`src/rtl/axis_frame_fifo.sv`:
```
`default_nettype none
// ============================================================================
// Module : axis_frame_fifo
// AXI-Stream FIFO with cut-through (FRAME_MODE=0) or store-and-forward
// (FRAME_MODE=1) frame release and oversize-frame fallback.
// Rev    : 1.0
// ============================================================================
module axis_frame_fifo #(
  parameter int DATA_W     = 8,
  parameter int DEPTH      = 16,
  parameter int FRAME_MODE = 0
) (
  input  logic                   clk,
  input  logic                   rst,
  input  logic [DATA_W-1:0]      s_data,
  input  logic                   s_valid,
  output logic                   s_ready,
  input  logic                   s_last,
  output logic [DATA_W-1:0]      m_data,
  output logic                   m_valid,
  input  logic                   m_ready,
  output logic                   m_last,
  output logic [$clog2(DEPTH):0] level,
  output logic [$clog2(DEPTH):0] frame_cnt,
  output logic                   oversize
);

  localparam int          AW      = $clog2(DEPTH);
  localparam logic [AW:0] c_depth = (AW+1)'(DEPTH);
  localparam logic [AW:0] c_one   = (AW+1)'(1);

  logic [DATA_W:0]   mem_q [DEPTH];
  logic [AW-1:0]     wr_ptr_q, rd_ptr_q;
  logic [AW:0]       level_q, level_d;
  logic [AW:0]       fcnt_q, fcnt_d;
  logic              s_ready_q, s_ready_d;
  logic              oversize_q, oversize_d;
  logic              release_q, release_d;
  logic              wr_en, rd_en;

  assign wr_en = s_valid & s_ready_q;
  assign rd_en = m_valid & m_ready;

  assign {m_last, m_data} = mem_q[rd_ptr_q];

  // release_q keeps a frame flowing once its first beat has left, which also
  // lets an oversize frame drain cut-through until its last beat.
  assign m_valid = (level_q != '0) &&
                   ((FRAME_MODE == 0) || (fcnt_q != '0) ||
                    (level_q == c_depth) || release_q);

  assign s_ready   = s_ready_q;
  assign level     = level_q;
  assign frame_cnt = fcnt_q;
  assign oversize  = oversize_q;

  always_comb begin
    level_d = level_q;
    case ({wr_en, rd_en})
      2'b10:   level_d = level_q + c_one;
      2'b01:   level_d = level_q - c_one;
      default: level_d = level_q;
    endcase

    fcnt_d = fcnt_q;
    case ({wr_en & s_last, rd_en & m_last})
      2'b10:   fcnt_d = fcnt_q + c_one;
      2'b01:   fcnt_d = fcnt_q - c_one;
      default: fcnt_d = fcnt_q;
    endcase

    release_d = release_q;
    if (rd_en) begin
      release_d = ~m_last;
    end

    s_ready_d  = (level_d < c_depth);
    oversize_d = (FRAME_MODE != 0) && (level_d == c_depth) &&
                 (level_q != c_depth) && (fcnt_d == '0);
  end

  always_ff @(posedge clk or negedge rst) begin
    if (!rst) begin
      wr_ptr_q   <= '0;
      rd_ptr_q   <= '0;
      level_q    <= '0;
      fcnt_q     <= '0;
      s_ready_q  <= 1'b0;
      oversize_q <= 1'b0;
      release_q  <= 1'b0;
    end else begin
      if (wr_en) begin
        wr_ptr_q <= wr_ptr_q + AW'(1);
      end
      if (rd_en) begin
        rd_ptr_q <= rd_ptr_q + AW'(1);
      end
      level_q    <= level_d;
      fcnt_q     <= fcnt_d;
      s_ready_q  <= s_ready_d;
      oversize_q <= oversize_d;
      release_q  <= release_d;
    end
  end

  // Payload storage carries no reset.
  always_ff @(posedge clk) begin
    if (wr_en) begin
      mem_q[wr_ptr_q] <= {s_last, s_data};
    end
  end

endmodule
`default_nettype wire

```
`config.mk`:
```
export PLATFORM = asap7
export DESIGN_NAME = axis_frame_fifo
export DESIGN_NICKNAME = d
export VERILOG_FILES = /design/src/rtl/axis_frame_fifo.sv
export SDC_FILE = /design/constraint.sdc
export NUM_CORES = 1
export LEC_CHECK = 0
export BUFFER_PORTS_ARGS = -buffer_cell BUFx3_ASAP7_75t_R
export CAP_MARGIN = 5
export CORE_ASPECT_RATIO = 1.2
export CORE_UTILIZATION = 50
export CORNER = BC
export CTS_CLUSTER_DIAMETER = 15
export DETAILED_ROUTE_END_ITERATION = 10
export HOLD_SLACK_MARGIN = 2.0
export PLACE_DENSITY_LB_ADDON = 0.3
export SYNTH_ARGS = -nofsm -noshare
export SYNTH_HDL_FRONTEND = slang
export SYNTH_SLANG_ARGS = --single-unit
export TNS_END_PERCENT = 5
```
`constraint.sdc`:
```
# times in ps, capacitances in fF
create_clock -name clk -period 590 [get_ports clk]
set_input_delay 29.5 -clock clk [delete_from_list [all_inputs] [get_ports clk]]
set_output_delay 29.5 -clock clk [all_outputs]
set_load 1 [all_outputs]
```
==> flow_summary.ini, run 1 <==
[status]
status = finished, final reports clean

[yosys]
synth-seq-area-share_pct = 42.9
yosys_warnings = 1
async_reset_ff_share_pct = 11.7
syn_inst = 885
syn_area_per_cell_sq_um = 0.130
post-synth-top-area-cell = DFFHQNx1
synth_commonest_cells = 144 x DFFHQNx1, 136 x AO21x1, 97 x NAND2x1, 85 x NOR2x1, 80 x OA21x2
ys_ff_latch = 163
synth_top_area_share_pct = 36.6
synthMostInstantiatedCell = DFFHQNx1
synth-main-ff-cell = DFFHQNx1
synthTopCellsByArea = DFFHQNx1 37%, AO21x1 10%, NAND2x1 7.4%, OA21x2 7.1%, NOR2x1 6.5%
yosysUniqueCellTypes = 38
netlist_area_sq_um = 115

[drt]
drt-m2-wl_um = 861
via_per_inst = 7.02
drt_iter0_markers = 167
wl_per_cell_um = 2.04
wl_m3_um = 1080
routed_wirelength_um = 2120
num_vias = 7287
dr.pass1.iters = 4
drc = 0
postRouteAntennaNets = 0
wl_m4_um = 139

[timing]
slew_viol_final = 0
slew_headroom_pct = 22.4
finalClockSkew_ps = 5.90
final.min_clock_period_ps = 394
setup_viol = 0
fin_crit_sh_pct = 66.8
worstMarginPinSlew_ps = 248
setup_tns_ps = 0
rsz0062_at_grt = no
fmax_mhz = 2540
hold_viol = 0
timing.final.ws_setup_ps = 196

[final_layout]
diodes = 0
synthToLayoutAreaGrowth_pct = 8.70
drive_gt1_share_pct = 31.8
finalNetCount = 920

[clocking]
clk_path_buf_depth = 2
cts_made_buffers = 17
insertion_delay_ps = 64
path_clk_slew_ps = 14
cts_root_buffer = BUFx4
cts_setup_buffers = 0
h-tree-depth = 4
cts.sinks = 163
holdBufCountCts = 13
cts.repair.resized = 0
cts_tree = built

[floorplan]
ios = 35
start_util_pct = 50.5
core_area_sq_um = 227
row_count = 61
die_x_um = 15.8
die_area_sq_um = 294
chipHeight_um = 18.6

[grt]
grt_overflow_total = 0
grt_max_degree = 78
grt.total_usage_pct = 8.94
grt_pass1_vias = 6606
grt_pass1_wl_um = 3370

[pwr]
powerDensity_mw_per_mm2 = 20100
seq_power_share_pct = 37.5
p_sw_share_pct = 33.2
peakVddDrop_mv = 5.03
leakagePower_nw = 76.2
p_int_w = 0.00167
power_frac_comb_pct = 44.9
p_switching_w = 0.000831
pwr-share-clk_pct = 17.6

[worst_hold_path]
min_path_cells = 3
hp-class = input pin to register

[worst_setup_path]
crit_type = register to output pin
r2r_cells = 13
endpoint_kind = output pin
cp.required_ps = 561
critPathLaunchType = register
arrival_ps = 365
crit_fanout = 77

[placed_design]
dp_worst_setup_slack_ps = 219
finalWeightedCongestion = 0.551
io_buffers = 33
dp.final_hpwl_um = 1330

[job]
cap_violations = 0
## stage by stage
step	instances	cell area [sq um]	util (%)	hold slack [ps]	power (W)
2_1_floorplan	903	115	-	12.6	0.00193
3_3_place_gp	992	117	51.5	33.1	0.00206
3_5_place_dp	992	117	51.5	33.1	0.00207
4_1_cts	1037	125	54.9	2.92	0.00250
5_1_grt	1038	125	54.9	3.22	0.00258
6_report	1038	125	54.9	4.30	0.00250
## sequential cells by signal, indices dropped and copies added (netlist names)
signal     count
level          5
frame_cnt      5
wr_ptr_q       4
s_ready        1
mem_q        144
rd_ptr_q       4
## logic make-up (layout without fill, tap and decap cells)
family                     count (synthesis)  after routing  share of synthesized area, %
other                                      2             20                        0.0763
buffers and inverters                    130            143                          6.98
AOI/OAI and AO/OA                        285            285                          24.6
and+or+nand+nor                          288            288                          22.8
adders and majority gates                  4              4                         0.712
xor gates and xnor gates                  13             13                          1.83
DFF                                      163            163                          42.9
## path summary, 6_finish.rpt
path	start	endpoint	slack (ps)
max in group asynchronous	rst	rd_ptr_q[1]	564
min in group asynchronous	rst	level[1]	7
hold / removal	s_data[2]	mem_q[14][2]	4
setup / recovery	rd_ptr_q[0]	m_data[7]	196
setup reg to reg	rd_ptr_q[2]	frame_cnt[3]	209
hold reg to reg	frame_cnt[4]	frame_cnt[4]	40
## critical path: stages (launching register included)
cell and delay, ps:
DFFASRHQNx1 48, BUFx3 38, OA211x2 80, OR3x1 21
AND3x1 13, AO21x1 17, BUFx3 14
## per-layer routing
metal / GRT usage, % / share of wire, % / vias to the layer above
M4: 1.84 / 6.6 / 38
M6: 0 / 0 / 0
M1: - / - / 2925
M7: 0 / 0 / -
M5: 1.84 / 1.6 / 0
M3: 18.7 / 51 / 258
M2: 21.0 / 41 / 4066
## power groups by stage
stage               logic (W)  registers [W]  clock network, W
floorplan             0.00100       0.000927                 0
global placement      0.00111       0.000953                 0
detailed placement    0.00112       0.000951                 0
CTS                   0.00112       0.000938          0.000443
global route          0.00117       0.000950          0.000455
finish                0.00112       0.000938          0.000440
## layout by cell type (no fill, tap or decap), types with 2 or more instances in the layout
master,count
AND2x2,50
AND3x1,13
AO21x1,136
AO22x1,4
AOI21x1,6
BUFx10,16
BUFx2,14
BUFx24,3
BUFx3,36
CKINVDCx5p33,3
DFFASRHQNx1,19
DFFHQNx1,144
FAx1,4
INVx1,58
INVx3,4
INVx5,2
INVx6,3
NAND2x1,97
NOR2x1,85
NOR3x2,2
OA211x2,40
OA21x2,80
OAI21x1,16
OR2x2,14
OR3x1,14
OR3x4,2
OR4x1,3
OR5x1,3
TIEHIx1,19
XNOR2x2,12
## final cells by class
class	count	area, sq um
clock buffers	21	4.91
clock inverters	11	1.81
inverters	61	2.74
repair buffers	50	4.17
multi-input cells	590	57.3
tie cells	20	0.875
fillers	1166	102
well taps	122	3.56
flip-flops and latches	163	49.2
Power figures use the tool's default switching activity.
==> run 2, diff against run 1 <==
--- a/config.mk
+++ b/config.mk
@@ -5,6 +5,7 @@
 export SDC_FILE = /design/constraint.sdc
 export NUM_CORES = 1
 export LEC_CHECK = 0
+export ABC_AREA = 1
 export BUFFER_PORTS_ARGS = -buffer_cell BUFx3_ASAP7_75t_R
 export CAP_MARGIN = 5
 export CORE_ASPECT_RATIO = 1.2
==> constraint.sdc (replaced) <==
# times in ps, capacitances in fF
create_clock -name clk -period 395 [get_ports clk]
set_input_delay 19.75 -clock clk [delete_from_list [all_inputs] [get_ports clk]]
set_output_delay 19.75 -clock clk [all_outputs]
set_load 1 [all_outputs]
==> run 2 against run 1 <==
Combinational power is 54% higher. Sequential power is 42% higher. Register-to-register slack worse by 180 ps. Synthesized area is 0.74% higher. Core utilization is 0.57 points higher. Sequential share of layout area is 0.56 points lower. Total power is 45% higher. Cell count is 3.9% higher. Non-clock buffer count is 24 higher. Global-route usage is 0.81 points higher. Cell area is 1.4% higher. Critical path depth is 1 higher. Critical endpoint is now m_data[6]. Largest cell class unchanged.
==> flow_summary.ini, run 2 <==
[floorplan]
row_count = 61
start_util_pct = 50.7
core_area_sq_um = 228
die_x_um = 15.9
die_area_sq_um = 296
chipHeight_um = 18.6
ios = 35

[placed_design]
dp.final_hpwl_um = 1450
io_buffers = 33
finalWeightedCongestion = 0.571

[worst_setup_path]
reg2reg_slack_ps = 25
arrival_ps = 353
cp.required_ps = 375
crit_fanout = 27
rr_endpoint = frame_cnt[3]
crit_type = register to output pin
rr_startpoint = rd_ptr_q[0]
r2r_cells = 15
critPathLaunchType = register
endpoint_kind = output pin

[timing]
finalClockSkew_ps = 4.68
slew_viol_final = 0
rsz0062_at_grt = no
setup_tns_ps = 0
slew_headroom_pct = 48.9
hold_viol = 0
final.min_clock_period_ps = 373
fin_crit_sh_pct = 94.5
setup_viol = 0
worstMarginPinSlew_ps = 163
fmax_mhz = 2680

[clocking]
cts.repair.resized = 0
cts_tree = built
cts_setup_buffers = 0
cts.sinks = 163
clk_path_buf_depth = 2
insertion_delay_ps = 63
path_clk_slew_ps = 12
holdBufCountCts = 28
cts_root_buffer = BUFx4
cts_made_buffers = 17
h-tree-depth = 4

[yosys]
syn_inst = 885
synth_commonest_cells = 156 x NAND2x1, 144 x DFFHQNx1, 144 x OA21x2, 111 x AO21x1, 79 x INVx1
ys_ff_latch = 163
synthMostInstantiatedCell = NAND2x1
yosysUniqueCellTypes = 35
synth_top_area_share_pct = 36.4
synth-main-ff-cell = DFFHQNx1
async_reset_ff_share_pct = 11.7
synthTopCellsByArea = DFFHQNx1 36%, OA21x2 13%, NAND2x1 12%, AO21x1 8.4%, DFFASRHQNx1 6.2%
synth-seq-area-share_pct = 42.6
syn_area_per_cell_sq_um = 0.130
post-synth-top-area-cell = DFFHQNx1
yosys_warnings = 1
netlist_area_sq_um = 115

[final_layout]
layout_commonest_cell = NAND2x1
largest_reg_flops = 144
diodes = 0
drive_gt1_share_pct = 30.1
fin_util_pct = 55.5
synthToLayoutAreaGrowth_pct = 9.46
top_register = mem_q
final_cell_mix = 156 x NAND2x1, 144 x OA21x2, 144 x DFFHQNx1
finalNetCount = 960

[grt]
grt_max_degree = 34
grt.total_usage_pct = 9.75
grt_overflow_total = 0
grt_pass1_vias = 6938
grt_pass1_wl_um = 3600

[drt]
via_per_inst = 7.15
dr.pass1.iters = 6
postRouteAntennaNets = 0
num_vias = 7709
drt_iter0_markers = 156
drc = 0
wl_per_cell_um = 2.15
routed_wirelength_um = 2320

[worst_hold_path]
min_path_cells = 5
min_to = mem_q[14][6]
hp-class = input pin to register
worstHoldStart = s_data[6]

[pwr]
p_sw_share_pct = 35.0
peakVddDrop_mv = 6.32
p_switching_w = 0.00127
leakagePower_nw = 72.8
seq_power_share_pct = 36.6
powerDensity_mw_per_mm2 = 28700
pwr-share-clk_pct = 15.8
power_frac_comb_pct = 47.6
p_int_w = 0.00236

[job]
cap_violations = 0

[status]
status = finished, final reports clean
run 2: cell types whose count changed in the layout (fill, tap and decap cells not counted), moves of 25 or more:
cell | before | now
AND2x2 | 50 | 5
AO21x1 | 136 | 111
NAND2x1 | 97 | 156
NOR2x1 | 85 | 59
OA211x2 | 40 | 8
OA21x2 | 80 | 144
run 2: layer usage:
layer / wire, um / vias to the layer above / share of wire, % / track usage, %
M6: 0 / 0 / 0 / 0
M1: - / 2993 / - / -
M3: 1210 / 358 / 52 / 20.9
M2: 878 / 4316 / 38 / 22.7
M4: 191 / 42 / 8.3 / 1.97
M5: 34 / 0 / 1.5 / 1.79
M7: 0 / - / 0 / 0
run 2: through the flow:
stage                     hold WS (ps)  area (sq um)  worst slack (ps)  std cells  power (W)
after global routing              5.92           126              9.76       1078    0.00373
after detailed placement          23.0           119              29.0       1018    0.00306
after global placement            22.3           119              34.9       1018    0.00306
after CTS                         6.38           126              22.6       1078    0.00363
final                             7.61           126              21.8       1078    0.00362
after floorplan                   2.85           116              65.9        903    0.00284
run 2: cells by family (layout without fill, tap and decap cells):
logic type / after synthesis / count (layout) / synth area share [%]
compound gates: 317 / 317 / 27.8
xor+xnor: 9 / 9 / 1.26
fa+ha+maj: 4 / 4 / 0.707
buf+inv: 136 / 189 / 7.27
flops: 163 / 163 / 42.6
other cells: 2 / 20 / 0.0758
simple gates: 254 / 254 / 20.3
run 2: worst max path at each step:
stage	startpoint	end	slack (ps)	cells after the start
after floorplan	rd_ptr_q[0]	frame_cnt[3]	66	17
after global placement	rd_ptr_q[0]	frame_cnt[3]	35	15
after detailed placement	rd_ptr_q[0]	frame_cnt[3]	29	15
after CTS	rd_ptr_q[0]	m_data[2]	23	7
after global routing	rd_ptr_q[0]	frame_cnt[3]	10	15
final	rd_ptr_q[0]	m_data[6]	22	7
run 2: worst max-delay path, cell delays in order, from the launching register on:
cell and delay (ps):
DFFASRHQNx1 72, BUFx3 30, NOR2x2 19, INVx1 71
OA211x2 48, AO21x1 18, OAI22x1 12, BUFx3 15
run 2: layout make-up:
class                   instances  area (sq um)
multi-input cells             584          57.8
clock inverters                 6         0.496
clock buffers                  26          4.68
repair buffers                 74          6.07
tie cells                      20         0.875
well taps                     122          3.56
fillers                      1180           101
flip-flops and latches        163          49.2
inverters                      83          3.73
run 2: power by group through the flow:
stage,sequential (W),clock (W),combinational (W)
floorplan,0.00132,0,0.00151
CTS,0.00133,0.000573,0.00173
global route,0.00134,0.000591,0.00180
detailed placement,0.00135,0,0.00172
finish,0.00133,0.000571,0.00172
global placement,0.00135,0,0.00171
==> run 3, diff against run 2 <==
--- a/config.mk
+++ b/config.mk
@@ -5,7 +5,6 @@
 export SDC_FILE = /design/constraint.sdc
 export NUM_CORES = 1
 export LEC_CHECK = 0
-export ABC_AREA = 1
 export BUFFER_PORTS_ARGS = -buffer_cell BUFx3_ASAP7_75t_R
 export CAP_MARGIN = 5
 export CORE_ASPECT_RATIO = 1.2
==> run 3 against run 2 <==
Cell area shrank 0.13%. Global-route usage shrank 0.64 points. Core utilization grew 0.15 points. Die area shrank 0.65%. Critical path depth grew 1. Hold slack lost 4.1 ps. Clock skew shrank 0.40 ps. Highest routed layer unchanged. Sequential power grew 6%.
==> flow_summary.ini, run 3 (synthesized netlist as in run 1, its figures left out) <==
[status]
status = finished, final reports clean

[drt]
num_vias = 7427
wl_m3_um = 1100
routed_wirelength_um = 2150
drt-m2-wl_um = 887
dr.pass1.iters = 4
via_per_inst = 7.04
drt_iter0_markers = 169
wl_per_cell_um = 2.04
drc = 0
wl_m4_um = 140
postRouteAntennaNets = 0

[worst_setup_path]
r2r_cells = 12
rr_startpoint = rd_ptr_q[0]
arrival_ps = 329
path_buf_inv = 2
critPathTopFamily = flip-flops
crit_chain = BUFx3 > AND2x2 > AO21x1 > OR2x2 > OA211x2 > AOI21x1 > AO21x1 > BUFx3
rr_endpoint = frame_cnt[3]
critPathLaunchType = register
crit_path_top_delay_cell = DFFASRHQNx1
reg2reg_slack_ps = 54
crit_fanout = 36
crit_type = register to output pin
cp_num_cells = 8
endpoint_kind = output pin
worst_path_largest_cell_delay_ps = 76
cp.required_ps = 375

[clocking]
cts_setup_buffers = 0
path_clk_slew_ps = 15
insertion_delay_ps = 63
cts_root_buffer = BUFx4
cts_made_buffers = 17
cts_tree = built
clk_path_buf_depth = 2
h-tree-depth = 4
cts.sinks = 163

[worst_hold_path]
worstHoldStart = s_data[4]
min_to = mem_q[8][4]
min_path_cells = 4
hp-class = input pin to register

[final_layout]
stdcell_count = 1055
synthToLayoutAreaGrowth_pct = 10.1
layout_commonest_cell = DFFHQNx1
final_cell_mix = 144 x DFFHQNx1, 136 x AO21x1, 97 x NAND2x1
finalNetCount = 937
diodes = 0
n_fill_cell = 1198
drive_gt1_share_pct = 33.0
top_register = mem_q
largest_reg_flops = 144

[placed_design]
io_buffers = 33
dp.final_hpwl_um = 1360
dp.cells = 998
finalWeightedCongestion = 0.537

[timing]
setup_tns_ps = 0
fin_crit_sh_pct = 88.3
hold_viol = 0
fmax_mhz = 2870
rsz0062_at_grt = no
finalClockSkew_ps = 4.28
setup_viol = 0
worstMarginPinSlew_ps = 136
slew_viol_final = 0
slew_headroom_pct = 57.4
final.min_clock_period_ps = 349

[grt]
grt.total_usage_pct = 9.12
grt_pass1_vias = 6808
grt_max_degree = 46
grt_pass1_wl_um = 3420
grt_overflow_total = 0

[floorplan]
die_x_um = 15.8
row_count = 61
die_area_sq_um = 294
ios = 35
core_area_sq_um = 227
start_util_pct = 50.5
chipHeight_um = 18.6

[pwr]
pwr-share-clk_pct = 16.3
leakagePower_nw = 76.4
p_sw_share_pct = 34.6
power_frac_comb_pct = 45.4
powerDensity_mw_per_mm2 = 29200
p_switching_w = 0.00128
peakVddDrop_mv = 7.80
seq_power_share_pct = 38.3
p_int_w = 0.00241

[job]
cap_violations = 0
run 3: area by class of cell:
| class | count | area (sq um) | area share (%) |
|---|---|---|---|
| clock buffer | 18 | 3.60 | 2.85 |
| clock inverter | 14 | 3.43 | 2.71 |
| inverter | 61 | 2.74 | 2.17 |
| multi-input combinational | 590 | 57.3 | 45.4 |
| sequential | 163 | 49.2 | 39.0 |
| tap | 122 | 3.56 | 2.82 |
| tie | 20 | 0.875 | 0.693 |
| timing repair buffer | 67 | 5.50 | 4.35 |
run 3: layer usage:
layer | part of all wire [%] | track usage, % | up-vias
M1 | - | - | 2959
M2 | 41 | 21.3 | 4147
M3 | 51 | 19.2 | 291
M4 | 6.5 | 1.94 | 30
M5 | 1.4 | 1.80 | 0
M6 | 0 | 0 | 0
M7 | 0 | 0 | -
run 3: repair_timing:
item,in CTS,in global routing
endpoints found under the hold margin,164,0
resized for setup,0,0
hold buffers,25,0
run 3: how the worst max path moves through the flow:
stage | from | end
4_1_cts | rd_ptr_q[0] | m_data[7]
5_1_grt | rd_ptr_q[0] | m_data[1]
3_3_place_gp | rd_ptr_q[0] | frame_cnt[3]
3_5_place_dp | rd_ptr_q[0] | frame_cnt[3]
2_1_floorplan | level[2] | frame_cnt[3]
6_report | rd_ptr_q[0] | m_data[4]
run 3: per-stage QoR:
step                      util [%]  hold slack (ps)  worst slack, ps  total power [W]  area, sq um
after floorplan                  -             2.85             79.5          0.00288          115
after global placement        51.8             23.5             68.0          0.00309          117
after detailed placement      51.8             23.1             62.2          0.00310          117
after CTS                     55.7             2.81             46.9          0.00369          126
after global routing          55.7             2.48             33.5          0.00381          126
final                         55.7             3.46             46.3          0.00369          126
run 3: worst reg2reg max path: stages, from the launching register on:
cell and delay (ps):
DFFASRHQNx1 76, INVx3 32, AO21x1 22, AO221x2 27, NOR3x2 16, OAI21x1 21, INVx3 13, FAx1 24
INVx1 14, FAx1 23, OA21x2 19, AO22x1 17, XNOR2x2 21
run 3: power groups by stage:
stage          Clock (W)  Sequential, W  Combinational, W
2_1_floorplan          0        0.00138           0.00150
3_3_place_gp           0        0.00143           0.00165
3_5_place_dp           0        0.00144           0.00166
4_1_cts         0.000605        0.00141           0.00168
5_1_grt         0.000623        0.00143           0.00175
6_report        0.000600        0.00141           0.00167
